`src/rtl/disp_pkg.sv`:
```
// Shared types and frame-geometry constants for the display VRAM read path.
package disp_pkg;

    localparam int unsigned AXI_DW         = 64;
    localparam int unsigned H_PIXELS_DEF   = 640;
    localparam int unsigned V_LINES_DEF    = 480;
    localparam int unsigned BURST_LEN_DEF  = 64;
    localparam int unsigned FIFO_DEPTH_DEF = 512;

    localparam int unsigned FRAME_BEATS = H_PIXELS_DEF * V_LINES_DEF / 2;
    localparam int unsigned NUM_BURSTS  = FRAME_BEATS / BURST_LEN_DEF;
    localparam int unsigned BURST_BYTES = BURST_LEN_DEF * (AXI_DW / 8);

    typedef enum logic [2:0] {
        IDLE,
        CHKBUF,
        ARWAIT,
        DATA,
        NEXT
    } state_t;

endpackage

```
`src/rtl/disp_vsync_edge.sv`:
```
// Two-flop synchronizer for an active-low sync input plus a one-cycle
// falling-edge pulse; shared by the display blocks.
module disp_vsync_edge (
    input  logic clk,
    input  logic rst_n,
    input  logic async_in,
    output logic fall_pulse
);

    logic [2:0] sync_q, sync_d;

    always_comb begin
        sync_d = {sync_q[1:0], async_in};
    end

    // Idle level of the sync is high; resetting to ones avoids a spurious edge.
    always_ff @(posedge clk or negedge rst_n) begin
        if (!rst_n) begin
            sync_q <= '1;
        end else begin
            sync_q <= sync_d;
        end
    end

    assign fall_pulse = sync_q[2] & ~sync_q[1];

endmodule

```
`src/rtl/disp_vramctrl.sv`:
```
// Display VRAM read controller: fetches one frame per VSYNC as fixed-length
// AXI4 read bursts and streams the returned beats into the display FIFO.
module disp_vramctrl
    import disp_pkg::*;
#(
    parameter int unsigned H_PIXELS   = H_PIXELS_DEF,
    parameter int unsigned V_LINES    = V_LINES_DEF,
    parameter int unsigned BURST_LEN  = BURST_LEN_DEF,
    parameter int unsigned FIFO_DEPTH = FIFO_DEPTH_DEF
) (
    input  logic              ACLK,
    input  logic              ARST,
    input  logic              DSP_VSYNC_X,
    input  logic              DISPON,
    input  logic [28:0]       DISPADDR,
    output logic [31:0]       ARADDR,
    output logic [7:0]        ARLEN,
    output logic              ARVALID,
    input  logic              ARREADY,
    input  logic [AXI_DW-1:0] RDATA,
    input  logic              RVALID,
    input  logic              RLAST,
    output logic              RREADY,
    input  logic [9:0]        BUF_WRCNT,
    output logic [AXI_DW-1:0] BUF_WDATA,
    output logic              BUF_WREN,
    output logic              FRAME_BUSY
);

    localparam int unsigned N_BEATS  = H_PIXELS * V_LINES / 2;
    localparam int unsigned N_BURSTS = N_BEATS / BURST_LEN;
    localparam int unsigned B_BYTES  = BURST_LEN * (AXI_DW / 8);
    localparam int unsigned CNT_W    = $clog2(N_BURSTS + 1);
    localparam logic [CNT_W-1:0] LAST_CNT = CNT_W'(N_BURSTS);

    logic vs_start;

    disp_vsync_edge u_vsync_edge (
        .clk        (ACLK),
        .rst_n      (ARST),
        .async_in   (DSP_VSYNC_X),
        .fall_pulse (vs_start)
    );

    state_t           state_q, state_d;
    logic [31:0]      base_q, base_d;
    logic [31:0]      araddr_q, araddr_d;
    logic [CNT_W-1:0] cnt_q, cnt_d;
    logic             pend_q, pend_d;
    logic             arvalid_q, arvalid_d;
    logic             rready_q, rready_d;
    logic             busy_q, busy_d;
    logic [31:0]      frame_base;
    logic             buf_fits;
    logic             restart;

    assign frame_base = {3'b000, DISPADDR} & ~(32'(B_BYTES) - 32'd1);
    assign buf_fits   = 32'(BUF_WRCNT) <= (FIFO_DEPTH - BURST_LEN);
    assign restart    = pend_q | vs_start;

    always_comb begin
        state_d   = state_q;
        base_d    = base_q;
        araddr_d  = araddr_q;
        cnt_d     = cnt_q;
        pend_d    = pend_q;
        arvalid_d = arvalid_q;
        rready_d  = rready_q;
        case (state_q)
            IDLE: begin
                pend_d = 1'b0;
                if (vs_start && DISPON) begin
                    base_d  = frame_base;
                    cnt_d   = '0;
                    state_d = CHKBUF;
                end
            end
            // No request is in flight here, so an overrun or disable acts at once.
            CHKBUF: begin
                if (!DISPON) begin
                    pend_d  = 1'b0;
                    state_d = IDLE;
                end else if (restart) begin
                    base_d = frame_base;
                    cnt_d  = '0;
                    pend_d = 1'b0;
                end else if (buf_fits) begin
                    arvalid_d = 1'b1;
                    araddr_d  = base_q + 32'(cnt_q) * 32'(B_BYTES);
                    state_d   = ARWAIT;
                end
            end
            ARWAIT: begin
                if (vs_start) pend_d = 1'b1;
                if (ARREADY) begin
                    arvalid_d = 1'b0;
                    rready_d  = 1'b1;
                    state_d   = DATA;
                end
            end
            DATA: begin
                if (vs_start) pend_d = 1'b1;
                if (RVALID && RLAST) begin
                    rready_d = 1'b0;
                    cnt_d    = cnt_q + 1'b1;
                    state_d  = NEXT;
                end
            end
            NEXT: begin
                pend_d = 1'b0;
                if (restart && DISPON) begin
                    base_d  = frame_base;
                    cnt_d   = '0;
                    state_d = CHKBUF;
                end else if (restart || !DISPON || cnt_q == LAST_CNT) begin
                    state_d = IDLE;
                end else begin
                    state_d = CHKBUF;
                end
            end
            default: state_d = IDLE;
        endcase
        busy_d = (state_d != IDLE);
    end

    always_ff @(posedge ACLK or negedge ARST) begin
        if (!ARST) begin
            state_q   <= IDLE;
            base_q    <= '0;
            araddr_q  <= '0;
            cnt_q     <= '0;
            pend_q    <= 1'b0;
            arvalid_q <= 1'b0;
            rready_q  <= 1'b0;
            busy_q    <= 1'b0;
        end else begin
            state_q   <= state_d;
            base_q    <= base_d;
            araddr_q  <= araddr_d;
            cnt_q     <= cnt_d;
            pend_q    <= pend_d;
            arvalid_q <= arvalid_d;
            rready_q  <= rready_d;
            busy_q    <= busy_d;
        end
    end

    assign ARADDR     = araddr_q;
    assign ARLEN      = 8'(BURST_LEN - 1);
    assign ARVALID    = arvalid_q;
    assign RREADY     = rready_q;
    assign BUF_WREN   = RVALID & rready_q;
    assign BUF_WDATA  = RDATA;
    assign FRAME_BUSY = busy_q;

endmodule

```
`config.mk`:
```
export PLATFORM = ihp-sg13g2
export DESIGN_NAME = disp_vramctrl
export DESIGN_NICKNAME = d
export VERILOG_FILES = /design/src/rtl/disp_pkg.sv /design/src/rtl/disp_vsync_edge.sv /design/src/rtl/disp_vramctrl.sv
export SDC_FILE = /design/constraint.sdc
export NUM_CORES = 1
export LEC_CHECK = 0
export ABC_AREA = 1
export BUFFER_PORTS_ARGS = -buffer_cell sg13g2_buf_2
export CAP_MARGIN = 0
export CELL_PAD_IN_SITES_DETAIL_PLACEMENT = 0
export CELL_PAD_IN_SITES_GLOBAL_PLACEMENT = 1
export CORE_MARGIN = 24
export CORE_UTILIZATION = 36
export DETAILED_ROUTE_END_ITERATION = 12
export GPL_TIMING_DRIVEN = 0
export HOLD_SLACK_MARGIN = 0.12
export PLACE_DENSITY = 0.88
export SLEW_MARGIN = 0
export SYNTH_ARGS = -nofsm -noshare
export SYNTH_HDL_FRONTEND = slang
export SYNTH_SLANG_ARGS = --single-unit
```
`constraint.sdc`:
```
create_clock -name ACLK -period 2.2 [get_ports ACLK]
set_clock_uncertainty 0.05 [all_clocks]
set_input_delay 0.22 -clock ACLK [delete_from_list [all_inputs] [get_ports ACLK]]
set_output_delay 0.22 -clock ACLK [all_outputs]
set_load 0.005 [all_outputs]
```
* After elaboration in Yosys (flattened, before gate mapping) *
Cells that the tools add are included.

word-level totals
  input port bits = 110
  word-level logic and storage cells = 85
  register bits after elaboration = 86

cells by class
  multiplexer cells = 32
  reductions and logical operators = 21
  $lt $le $gt $ge = 1
  bitwise operators = 5
  add/sub/neg operators = 2
  eq/ne operators = 15

operators by type and width
  cell                                                                                number
  32-bit 2-to-1 mux                                                                   4
  32-bit one-hot mux with 3 select lines                                              1
  12-bit 2-to-1 mux                                                                   5
  12-bit one-hot mux with 4 select lines                                              1
  32-bit by 21-bit adder with 32-bit output                                           1
  3-bit 2-to-1 mux                                                                    6
  2-bit inequality test (second input constant)                                       8
  3-bit one-hot mux with 5 select lines                                               1
  12-bit by 1-bit adder with 12-bit output (second input constant)                    1
  12-bit == test (second input constant)                                              1
  1-bit 2-to-1 mux                                                                    11
  10-bit by 9-bit less-or-equal comparator with 1-bit output (second input constant)  1
  5-bit AND reduction                                                                 2
  3-bit nonzero test                                                                  3
  3-bit by 2-bit == test with 1-bit output (second input constant)                    2
  3-bit AND reduction                                                                 2
  6-bit AND reduction                                                                 1
  1-bit one-hot mux with 2 select lines                                               2
  4-bit AND reduction                                                                 1
  2-bit nonzero test                                                                  2
  4-bit nonzero test                                                                  1
  2-bit OR reduction                                                                  2
  3-bit by 1-bit == test with 1-bit output (second input constant)                    1
  3-bit == test (second input constant)                                               1
  other kinds (10)                                                                    15

* Longest topological paths before layout *
Gate-level depths: netlist (run 1).

  depth after elaboration = 9
  mapped depth = 17
  gate-level depth less buffers = 17

* By module *
From an unflattened synthesis (run 1), not the netlist that was laid out.

second synthesis, totals
  cells, all modules = 470
  area, all modules = 6493.6 µm²

by module, submodules not included
  module           area an instance (µm²)  sequential area each (µm²)  times used  cells an instance
  disp_vramctrl    6323.1                  2939.3                      1           464
  disp_vsync_edge  170.6                   147.0                       1           6

* Worst setup path before layout (run 1) *
No wires, ideal clock.

  path kind = flip-flop to flip-flop
  start = reg cnt_q[0]
  end = reg araddr_q[25] (netlist: ARADDR[25])
  data required time = 2033 ps
  period minus slack after synthesis = 1471 ps
  data arrival time = 1304 ps
  stages on the path, launching flop included = 17
  path buffers = 0
  slack = 729 ps
  cell sequence = dfrbpq_1 > nand2_2 > o21ai_1 > nand2b_2 > nand2_2 > nand2b_2 > nand2b_2 > nand3_1 > nand2_2 > nand2_2 > nand2b_2 > nand4_1 > nand2_2 > nand3_1 > nand2_1 > nand2_1 > nand2_1

on the way
  cells in the longest elaborated chain, start to end = 1

RTL lines
  what                                       RTL line              RTL
  start, declared                            disp_vramctrl.sv:48   logic [CNT_W-1:0] cnt_q, cnt_d;
  start signal, assigned                     disp_vramctrl.sv:140  cnt_q <= cnt_d;
  32-bit by 21-bit adder with 32-bit output  disp_vramctrl.sv:89   araddr_d = base_q + 32'(cnt_q) * 32'(B_BYTES);
  end signal, assigned                       disp_vramctrl.sv:139  araddr_q <= araddr_d;
  end, declared                              disp_vramctrl.sv:47   logic [31:0] araddr_q, araddr_d;

No other way between the ends.
A chain may end at the register's enable or synchronous reset.

* Final worst setup path (run 1) *
  start = reg state_q[2]
  end = reg araddr_q[27] (netlist: ARADDR[27])

on the way
  cells in the longest elaborated chain, start to end = 2

RTL lines
  what                                      RTL line              RTL
  start, declared                           disp_vramctrl.sv:45   state_t state_q, state_d;
  start signal, assigned                    disp_vramctrl.sv:137  state_q <= state_d;
  3-bit by 1-bit == test with 1-bit output  disp_vramctrl.sv:69   case (state_q)
  4-bit AND reduction (no source line)      --

No other way between the ends.

==> summary.txt, run 1 <==
Run status
  – Status: finished with violations
  – Failing checks: max-fanout violations

Place
  – Port bufs: 125
  – Dpl cells: 650
  – Placement Cell Area: 7950 um^2
  – Final RePlAce weighted congestion: 0.641
  – DPL Wire Length: between 15 and 20 mm

Clock network
  – Deepest clock path buffer count: 2
  – CTS Buf Count: 17
  – Clock latency on the worst-skew pair: 330 ps
  – Post-cts resize count: 0
  – Post-CTS setup buffers: 0
  – Reg clk slew, reported paths: around 30 ps
  – TritonCTS clock tree: done
  – Root buf cell: buf_4
  – H-tree depth: 4
  – CTS Sinks: 63

Power
  – Total Power: 4.38 mW
  – Flop pwr share: 52.2%
  – Psw: around 1.1 mW
  – Worst vdd ir: 0.0216 V
  – Clk pwr share: between 10% and 20%
  – Combinational share of power: ~28%
  – PD cells: ~500 nW/um^2
  – Sw frac: 26.1%
  – Leak: a little over 600 nW
  – P_int: 3.24 mW

Synth
  – Synth Cell Area: 6540 um^2
  – Syn. warnings: 1
  – Distinct cell type count after synthesis: 26
  – Simple-gate area share of the yosys netlist: 26.2%
  – Synth Register Bits: 63
  – Sequential area share after synthesis: 47.2%
  – Syn Inst Count: between 400 and 500
  – Dominant cells by area after synthesis: dfrbpq_1, buf_1, nand2_1
  – Compound-gate portion of the synthesized area: 6.88%
  – Cell taking the most area after synthesis: dfrbpq_1
  – Largest family of logic cells by synthesized area: simple AND/OR/NAND/NOR gates
  – Xor-xnor portion of the synthesized cell area: 2.22%
  – Share of the synthesized area in the top cell type: between 40% and 50%
  – Syn_area_per_cell: 13.4 um^2
  – Multiplexer share of the synthesized area: roughly 2.5%
  – Post-synth top flop: dfrbpq_1

Floorplan
  – I/O Pins: 218
  – Die area: 33,400 um^2
  – Die H: 183 um
  – Rows: 35
  – Die Wd: 183 um
  – Num tapcells: 0
  – Core Area: between 15,000 and 20,000 um^2
  – Starting Density: 36.8%

Layout
  – Area grow syn2layout: 33.6%
  – Diode count: 0
  – Nets: 803
  – Register Area: 3090 um^2
  – Share of cells above drive strength 1: between 20 and 25%
  – Multi-input gate area: 2470 um^2
  – Non-Filler Instances: 692
  – Filler Cells Inserted: 1,079
  – Final instance area: 8740 um^2

Routing
  – Via Count: 3,440
  – Drt initial violations: 130
  – Wire length on Metal4: around 430 um
  – Uppermost layer routed: Metal4
  – Via-to-Cell Ratio: 4.97
  – DR pass1 iterations: 4
  – DR WL Metal3: 8.18 mm
  – DRT Metal2 WL: 9.24 mm
  – Residual DRC: 0
  – Final wirelength: 17.8 mm
  – Avg WL per Cell: between 20 and 30 um
  – Antenna-violating nets left: 0

Critical path
  – Required @ worst endpoint: 2370 ps
  – R2R Setup Slk: roughly 360 ps
  – RR Startpoint: state_q[2]
  – Reg2Reg Depth: 12
  – RR Endpoint: ARADDR[27]
  – CP Data Arrival Time: between 2000 and 2500 ps
  – Startpoint types: flip-flop
  – Critical path peak fanout: 8
  – Crit Path Class: reg2reg
  – Crit. End Element: flip-flop

STA
  – Hold WS: 124 ps
  – Final Cycle Share: 83.7%
  – Slew headroom: 87.7%
  – Max-fanout violation count: 1
  – Final Hold Viols: 0
  – Worst-Margin Slew: 309 ps
  – Final setup TNS: 0 ps
  – Final setup fails: 0
  – Fmax: 543 MHz
  – Final min period: 1840 ps
  – Slew Limit Fails: 0
  – RSZ-0062 raised after global routing: false

Global route
  – Vias in the first global route: 3,536
  – GRT overflow: 0
  – First-pass GRT wire length: 26.2 mm
  – Initial antenna violation count: 0
  – Largest net degree at the start of global routing: 17
  – Gr usage total: under 10%

Min path
  – Worst hold path cell count: 3
  – Endpoint, Worst Hold: state_q[0]
  – Class of the worst hold path: in2reg
  – Hold Crit Start: DISPON

Run
  – MaxCap Viol Count: 0
==> cells in the final DEF (no fill, tap or decap), types with 15 or more instances in the layout <==
| cell | synthesis | routed |
|---|---|---|
| a21oi_1 | 34 | 34 |
| buf_1 | 90 | 111 |
| buf_2 | 0 | 125 |
| buf_8 | 0 | 16 |
| dfrbpq_1 | 63 | 63 |
| dlygate4sd3_1 | 0 | 24 |
| inv_1 | 55 | 56 |
| nand2_1 | 77 | 77 |
| nand3_1 | 15 | 15 |
| nor2_1 | 65 | 65 |
==> worst max path at each step <==
stage / end / startpoint / slack (ps)
final: ARADDR[27] / state_q[2] / 360
after global placement: ARADDR[21] / cnt_q[0] / 500
after floorplan: ARADDR[25] / cnt_q[0] / 730
after global routing: ARVALID / state_q[2] / 130
after detailed placement: ARADDR[27] / BUF_WRCNT[4] / 270
after CTS: ARVALID / state_q[2] / 340
==> worst max-delay path: stages (launching register included) <==
cell      delay (ps)
dfrbpq_1         210
inv_1             90
nand3_1          150
nor2_1           110
nor2b_1          140
buf_4            120
buf_1            180
inv_1             80
buf_1            150
buf_1            120
buf_1            200
nand2_1           80
nand2_1           50
==> state kept, by name (all words and copies together), names as in the netlist <==
signal / cells
state_q: 3
FRAME_BUSY: 1
ARADDR: 21
RREADY: 1
cnt_q: 12
pend_q: 1
base_q: 20
ARVALID: 1
u_vsync_edge.sync_q: 3
==> kinds of logic after synthesis <==
group | count (synthesis)
AND/OR/NAND/NOR | 209
flip-flops | 63
multiplexers | 9
other | 2
XOR/XNOR | 10
AO/OA/AOI/OAI | 48
buffers and inverters | 146
==> cells in the mapped netlist, drive strengths merged (3+ instances only) <==
library cell  number
inv               55
buf               91
nor3              11
nand3             15
nand2b             8
nor2b              9
nand3b             4
nand4              5
dfrbpq            63
nor4               3
nor2              66
o21ai             10
xor2               3
nand2             86
mux2               9
xnor2              7
a21oi             34
==> cell type report <==
| class | instances | area share [%] |
|---|---|---|
| buffer | 91 | 7.64 |
| clock buffer | 17 | 4.48 |
| clock inverter | 1 | 0.0623 |
| inverter | 55 | 3.43 |
| multi-input combinational | 276 | 28.3 |
| sequential | 63 | 35.3 |
| tie | 19 | 1.58 |
| timing repair buffer | 170 | 19.2 |
==> metrics by stage <==
stage	util [%]	worst slack (ps)
2_1_floorplan	-	729
3_3_place_gp	43.9	497
3_5_place_dp	44.7	273
4_1_cts	49.2	336
5_1_grt	49.2	135
6_report	49.2	359
==> repair_timing <==
| action | in CTS | in global routing |
|---|---|---|
| endpoints found under the hold margin | 25 | 0 |
| setup endpoints to repair | 0 | 0 |
| hold buffers | 24 | 0 |
==> per-layer routing <==
| layer | track usage (%) | vias up |
|---|---|---|
| Metal4 | 0 | 0 |
| Metal5 | 0 | - |
| Metal1 | - | 1900 |
| Metal2 | 17.8 | 1487 |
| Metal3 | 11.7 | 53 |
==> power groups by stage <==
| stage | combinational (mW) | clock (mW) | sequential, mW |
|---|---|---|---|
| 2_1_floorplan | 0.748 | 0 | 2.26 |
| 3_3_place_gp | 1.16 | 0 | 2.29 |
| 3_5_place_dp | 1.23 | 0 | 2.30 |
| 4_1_cts | 1.26 | 0.874 | 2.29 |
| 5_1_grt | 1.41 | 0.923 | 2.32 |
| 6_report | 1.24 | 0.860 | 2.29 |
No activity file was read; power rests on OpenSTA's default activity.
==> run 2, diff against run 1 <==
--- a/config.mk
+++ b/config.mk
@@ -11,11 +11,11 @@
 export CELL_PAD_IN_SITES_DETAIL_PLACEMENT = 0
 export CELL_PAD_IN_SITES_GLOBAL_PLACEMENT = 1
 export CORE_MARGIN = 24
-export CORE_UTILIZATION = 36
+export CORE_UTILIZATION = 34
 export DETAILED_ROUTE_END_ITERATION = 12
 export GPL_TIMING_DRIVEN = 0
 export HOLD_SLACK_MARGIN = 0.12
-export PLACE_DENSITY = 0.88
+export PLACE_DENSITY = 0.84
 export SLEW_MARGIN = 0
 export SYNTH_ARGS = -nofsm -noshare
 export SYNTH_HDL_FRONTEND = slang
==> constraint.sdc (replaced) <==
create_clock -name ACLK -period 1.8 [get_ports ACLK]
set_clock_uncertainty 0.05 [all_clocks]
set_input_delay 0.18 -clock ACLK [delete_from_list [all_inputs] [get_ports ACLK]]
set_output_delay 0.18 -clock ACLK [all_outputs]
set_load 0.005 [all_outputs]
==> run 2 against run 1 <==
The flow still finishes with violations (max-fanout violations). Global-route usage shrank 0.090 points. Register-to-register slack lost 220 ps. Critical endpoint is now ARADDR[29]. Critical path depth shrank 1.
==> summary.txt, run 2 (synthesis gave the netlist of run 1 again) <==
Run status
  – Status: finished with violations
  – Failing checks: max-fanout violations

STA
  – Worst-Margin Slew: 329 ps (+19.8 ps)
  – Final worst setup slack: 138 ps (-221 ps)
  – Final min period: 1660 ps (-179 ps)
  – Fmax: 602 MHz (+11%)
  – Slew Limit Fails: 0 (unchanged)
  – RSZ-0062 raised after global routing: true
  – Slew headroom: 86.9% (-0.79 points)
  – Hold WS: 143 ps (+18.9 ps)
  – Final setup fails: 0 (unchanged)
  – Max-fanout violation count: 1 (unchanged)
  – Final Cycle Share: 92.3% (+8.6 points)
  – Final Hold Viols: 0 (unchanged)

Floorplan
  – Num tapcells: 0 (unchanged)
  – Die H: 187 um (+2.1%)
  – I/O Pins: 218 (unchanged)
  – Die area: 34,900 um^2 (+4.3%)
  – Starting Density: 34.8% (-2.0 points)
  – Rows: 36 (+2.9%)
  – Die Wd: 187 um (+2.1%)
  – Core Area: 18,800 um^2 (+5.8%)

Power
  – Leak: 668 nW (+8.8%)
  – Worst vdd ir: 0.0169 V (-22%)
  – PD cells: 610 nW/um^2 (+22%)

Routing
  – DR pass1 iterations: 4 (unchanged)
  – Antenna-violating nets left: 0 (unchanged)
  – Residual DRC: 0 (unchanged)
  – Final wirelength: 18.5 mm (+3.7%)
  – Avg WL per Cell: 26.2 um (+1.8%)
  – Drt initial violations: 153 (+18%)
  – Via-to-Cell Ratio: 4.93 (-0.82%)
  – Via Count: 3,476 (+1.0%)

Layout
  – Most common cell after layout, fill and taps aside: buf_2
  – Final instance area: 8910 um^2 (+2.0%)
  – Max reg flops: 21 (unchanged)
  – Non-Filler Instances: 705 (+1.9%)
  – Fin util: 47.4% (-1.8 points)
  – Most frequent cells in the layout: buf_2, buf_1, nand2_1, nor2_1, dfrbpq_1
  – Share of cells above drive strength 1: 24.3% (+1.6 points)
  – Area grow syn2layout: 36.3%
  – Nets: 816 (+1.6%)
  – Diode count: 0 (unchanged)
  – Filler Cells Inserted: 1,164 (+7.9%)

Critical path
  – Critical path peak fanout: 8 (unchanged)
  – CP Buf/Inv Count: 5 (-2)
  – CP Data Arrival Time: 1810 ps (-200 ps)
  – Crit. End Element: flip-flop
  – Slowest stage cell on the critical path: dfrbpq_1
  – Top delay family on crit path: simple AND/OR/NAND/NOR gates
  – Startpoint types: flip-flop
  – Largest stage delay, worst path: 200 ps (about the same)
  – Crit Path Class: reg2reg
  – Cell Chain, Critical Path: inv_1, nand3_1, nor2_1, nor2b_1, buf_4, buf_2, inv_1, buf_2, nor2_1, nand4_1, o21ai_1
  – Required @ worst endpoint: 1950 ps (-420 ps)

Place
  – Final RePlAce weighted congestion: 0.621 (-3.1%)
  – Dpl cells: 650 (unchanged)
  – DPL Wire Length: 15.8 mm (+1.5%)
  – Placement Cell Area: 7950 um^2 (unchanged)
  – Port bufs: 125 (unchanged)
  – Post-Place Setup Slack: -100 ps (-373 ps)

Run
  – MaxCap Viol Count: 0 (unchanged)

Global route
  – Largest net degree at the start of global routing: 17 (unchanged)
  – Vias in the first global route: 3,662 (+3.6%)
  – Initial antenna violation count: 0 (unchanged)
  – Gr usage total: 7.13% (-0.090 points)
  – GRT overflow: 0 (unchanged)
  – First-pass GRT wire length: 26.7 mm (+1.7%)

Clock network
  – Reg clk slew, reported paths: 30 ps (about the same)
  – CTS Buf Count: 17 (unchanged)
  – Deepest clock path buffer count: 2 (unchanged)
  – H-tree depth: 4 (unchanged)
  – CTS Sinks: 63 (unchanged)
  – TritonCTS clock tree: done
  – Clock latency on the worst-skew pair: 340 ps (about the same)
  – Root buf cell: buf_4

Min path
  – Class of the worst hold path: reg2reg
run 2: changes by cell type in the layout (fill, tap and decap cells not counted), moves of 2 or more:
| cell | previous run | this run |
|---|---|---|
| dlygate4sd3_1 | 24 | 27 |
| dfrbpq_2 | 0 | 3 |
| buf_1 | 111 | 113 |
| dfrbpq_1 | 63 | 60 |
| buf_2 | 125 | 131 |
run 2: repair_timing:
item / CTS / global route
endpoints found under the hold margin: 28 / 0
hold buffers: 27 / 0
pin swaps: 0 / 5
setup endpoints to repair: 12 / 30
setup buffers: 0 / 10
resized for setup: 2 / 14
run 2: final cells by class:
type	count	area [um^2]	area share, %
Sequential cell	63	3090	34.7
Tie cell	19	138	1.55
Timing Repair Buffer	183	1830	20.6
Clock buffer	17	392	4.40
Buffer	91	668	7.49
Multi-Input combinational cell	276	2480	27.9
Clock inverter	1	5.44	0.0611
Inverter	55	299	3.36
run 2: through the flow:
stage               power (mW)  TNS [ps]
floorplan                 3.68         0
global placement          4.23         0
detailed placement        4.31      -838
CTS                       5.44         0
global route              5.77     -46.5
finish                    5.43         0
run 2: path summary, 6_finish.rpt:
| path | start | to | slack, ps | cells past startpoint |
|---|---|---|---|---|
| min in group asynchronous | ARST | ARADDR[29] | 270 | 3 |
| worst max-delay path | state_q[2] | ARADDR[29] | 140 | 11 |
| max in group asynchronous | ARST | base_q[28] | 1000 | 4 |
| worst max register to register | state_q[2] | ARADDR[29] | 140 | 11 |
| worst min-delay path | u_vsync_edge.sync_q[0] | u_vsync_edge.sync_q[1] | 140 | 0 |
| worst min register to register | u_vsync_edge.sync_q[0] | u_vsync_edge.sync_q[1] | 140 | 0 |
run 2: report_power, final:
part / internal [mW] / total [mW] / switching, mW
sequential: 2.60 / 2.80 / 0.203
clock: 0.670 / 1.06 / 0.393
combinational: 0.741 / 1.57 / 0.829
total: 4.01 / 5.43 / 1.42
run 2: layer usage:
metal	GRT usage, %	up-vias	wire length [um]
Metal1	-	1918	-
Metal2	17.6	1497	9840
Metal3	11.5	61	8320
Metal4	0.131	0	347
Metal5	0	-	0
==> run 3, diff against run 2 <==
--- a/config.mk
+++ b/config.mk
@@ -8,14 +8,12 @@
 export ABC_AREA = 1
 export BUFFER_PORTS_ARGS = -buffer_cell sg13g2_buf_2
 export CAP_MARGIN = 0
-export CELL_PAD_IN_SITES_DETAIL_PLACEMENT = 0
-export CELL_PAD_IN_SITES_GLOBAL_PLACEMENT = 1
 export CORE_MARGIN = 24
-export CORE_UTILIZATION = 34
+export CORE_UTILIZATION = 39
 export DETAILED_ROUTE_END_ITERATION = 12
 export GPL_TIMING_DRIVEN = 0
 export HOLD_SLACK_MARGIN = 0.12
-export PLACE_DENSITY = 0.84
+export PLACE_DENSITY = 0.71
 export SLEW_MARGIN = 0
 export SYNTH_ARGS = -nofsm -noshare
 export SYNTH_HDL_FRONTEND = slang
==> run 3 against run 2 <==
The flow still finishes with violations (max-fanout violations). Critical path depth stayed put. Final area is 0.16% higher. Highest routed layer unchanged. Sequential cell count unchanged. Clock power about the same. Combinational power about the same. Critical endpoint unchanged.
==> summary.txt, run 3 (synthesis gave the netlist of run 1 again) <==
Min path
  – Class of the worst hold path: reg2reg

STA
  – Slew Limit Fails: 0 (unchanged)
  – Final setup fails: 0 (unchanged)
  – Max-fanout violation count: 1 (unchanged)
  – Worst-Margin Slew: 303 ps (-25.8 ps)
  – Final Hold Viols: 0 (unchanged)
  – Slew headroom: 87.9% (+1.0 points)
  – Final setup TNS: 0 ps (unchanged)
  – Final Cycle Share: 93.9% (+1.6 points)
  – Fmax: 591 MHz (-1.7%)
  – Final min period: 1690 ps (+29.2 ps)
  – Final worst setup slack: 109 ps (-29.2 ps)

Clock network
  – CTS Sinks: 63 (unchanged)
  – H-tree depth: 4 (unchanged)
  – Reg clk slew, reported paths: 30 ps (about the same)
  – Clock latency on the worst-skew pair: 330 ps (about the same)
  – CTS Buf Count: 17 (unchanged)
  – TritonCTS clock tree: done
  – Root buf cell: buf_4
  – Deepest clock path buffer count: 2 (unchanged)

Global route
  – Gr usage total: 7.90% (+0.77 points)
  – First-pass GRT wire length: 26.7 mm (+0.22%)
  – Largest net degree at the start of global routing: 17 (unchanged)
  – Vias in the first global route: 3,703 (+1.1%)
  – GRT overflow: 0 (unchanged)
  – Initial antenna violation count: 0 (unchanged)

Critical path
  – Largest stage delay, worst path: 210 ps (about the same)
  – Critical path peak fanout: 8 (unchanged)
  – Top delay family on crit path: simple AND/OR/NAND/NOR gates
  – Stages on the worst setup path: 11 (unchanged)
  – Slowest stage cell on the critical path: dfrbpq_1
  – Cell Chain, Critical Path: inv_1, nand3_1, nor2_1, nor2b_1, buf_4, buf_2, inv_1, buf_2, nor2_1, nand4_1, o21ai_1
  – Crit. End Element: flip-flop
  – Reg2Reg Depth: 11 (unchanged)
  – Crit path from: state_q[2]
  – R2R Setup Slk: 110 ps (-30 ps)
  – Startpoint types: flip-flop
  – RR Endpoint: ARADDR[29]
  – CP Data Arrival Time: 1840 ps (+30 ps)
  – RR Startpoint: state_q[2]
  – Required @ worst endpoint: 1940 ps (about the same)
  – Setup crit end: ARADDR[29]
  – CP Buf/Inv Count: 5 (unchanged)
  – Crit Path Class: reg2reg

Power
  – Leak: 516 nW (-23%)
  – Psw: 1.43 mW (+0.27%)
  – P_int: 4.01 mW (about the same)
  – Worst vdd ir: 0.00917 V (-46%)
  – Combinational share of power: 29.2% (+0.3 points)
  – Flop pwr share: 51.4% (about the same)
  – PD cells: 609 nW/um^2 (about the same)
  – Total Power: 5.44 mW (+0.13%)
  – Sw frac: 26.3% (+0.036 points)
  – Clk pwr share: 19.5% (about the same)

Floorplan
  – Core Area: 16,100 um^2 (-14%)
  – Die area: 31,500 um^2 (-9.6%)
  – Die Wd: 178 um (-4.9%)
  – Rows: 33 (-8.3%)
  – Die H: 178 um (-4.9%)
  – I/O Pins: 218 (unchanged)
  – Starting Density: 40.6% (+5.8 points)
  – Num tapcells: 0 (unchanged)

Routing
  – Antenna-violating nets left: 0 (unchanged)
  – Residual DRC: 0 (unchanged)
  – Drt initial violations: 167 (+9.2%)
  – DR pass1 iterations: 4 (unchanged)
  – Avg WL per Cell: 25.8 um (-1.6%)
  – Via Count: 3,594 (+3.4%)
  – Via-to-Cell Ratio: 5.08 (+3.0%)
  – Final wirelength: 18.3 mm (-1.2%)

Layout
  – Fin util: 55.4% (+8.0 points)
  – Max reg flops: 21 (unchanged)
  – Nets: 819 (+0.37%)
  – Area grow syn2layout: 36.5%
  – Most common cell after layout, fill and taps aside: buf_2
  – Filler Cells Inserted: 869 (-25%)
  – Most frequent cells in the layout: buf_2, buf_1, nand2_1, nor2_1, dfrbpq_1
  – Share of cells above drive strength 1: 24.0% (-0.24 points)
  – Diode count: 0 (unchanged)

Run
  – MaxCap Viol Count: 0 (unchanged)

Place
  – DPL Wire Length: 15.3 mm (-3.2%)
  – Port bufs: 125 (unchanged)
  – Post-Place Setup Slack: -63.7 ps (+36.5 ps)
  – Final RePlAce weighted congestion: 0.712 (+15%)

Run status
  – Failing checks: max-fanout violations
  – Status: finished with violations
run 3: cell types whose count changed in the layout (fill, tap and decap cells not counted), sizes merged:
cell	before	now
buf	264	267
run 3: how the worst min path moves through the flow:
| stage | from | to | slack, ps | cells after the start |
|---|---|---|---|---|
| 3_5_place_dp | u_vsync_edge.sync_q[0] | u_vsync_edge.sync_q[1] | 140 | 0 |
| 3_3_place_gp | u_vsync_edge.sync_q[0] | u_vsync_edge.sync_q[1] | 140 | 0 |
| 5_1_grt | u_vsync_edge.sync_q[0] | u_vsync_edge.sync_q[1] | 150 | 0 |
| 2_1_floorplan | u_vsync_edge.sync_q[0] | u_vsync_edge.sync_q[1] | 130 | 0 |
| 4_1_cts | BUF_WRCNT[9] | FRAME_BUSY | 130 | 5 |
| 6_report | u_vsync_edge.sync_q[0] | u_vsync_edge.sync_q[1] | 140 | 0 |
run 3: layout make-up:
class | count | area [um^2] | share of cell area, %
inverters | 55 | 299 | 3.35
clock buffers | 17 | 392 | 4.39
multi-input cells | 276 | 2480 | 27.8
flip-flops and latches | 63 | 3090 | 34.6
tie cells | 19 | 138 | 1.54
repair buffers | 186 | 1850 | 20.7
plain buffers | 91 | 668 | 7.48
clock inverters | 1 | 5.44 | 0.0610
run 3: power groups by stage:
stage          registers [mW]  logic, mW  clock network [mW]
2_1_floorplan            2.76      0.914                   0
3_3_place_gp             2.79       1.42                   0
3_5_place_dp             2.81       1.50                   0
4_1_cts                  2.79       1.55                1.08
5_1_grt                  2.84       1.79                1.13
6_report                 2.79       1.59                1.06
run 3: stage by stage:
stage / instances / cell area [um^2] / hold WS [ps]
after floorplan: 504 / 6660 / 134
after global placement: 629 / 7800 / 136
after detailed placement: 650 / 7950 / 137
after CTS: 695 / 8790 / 131
after global routing: 708 / 8930 / 150
final: 708 / 8930 / 145
run 3: metal layers:
| metal | vias to the layer above | track usage, % | wire [um] |
|---|---|---|---|
| Metal1 | 1926 | - | - |
| Metal5 | - | 0 | 0 |
| Metal3 | 75 | 13.3 | 8750 |
| Metal2 | 1593 | 18.8 | 9140 |
| Metal4 | 0 | 0 | 383 |
run 3: repair_timing:
action                                 4_1_cts  5_1_grt
pin swaps                                    0        8
setup buffers                                0       13
endpoints found under the hold margin       28        0
resized for setup                            3       12
setup endpoints to repair                   12       29
hold buffers                                27        0
run 3: worst reg2reg max path: cells and delay by family (launching register included):
kind	cells	stage delay, ps
compound gates	1	140
buf+inv	5	510
flops	1	210
simple gates	5	640
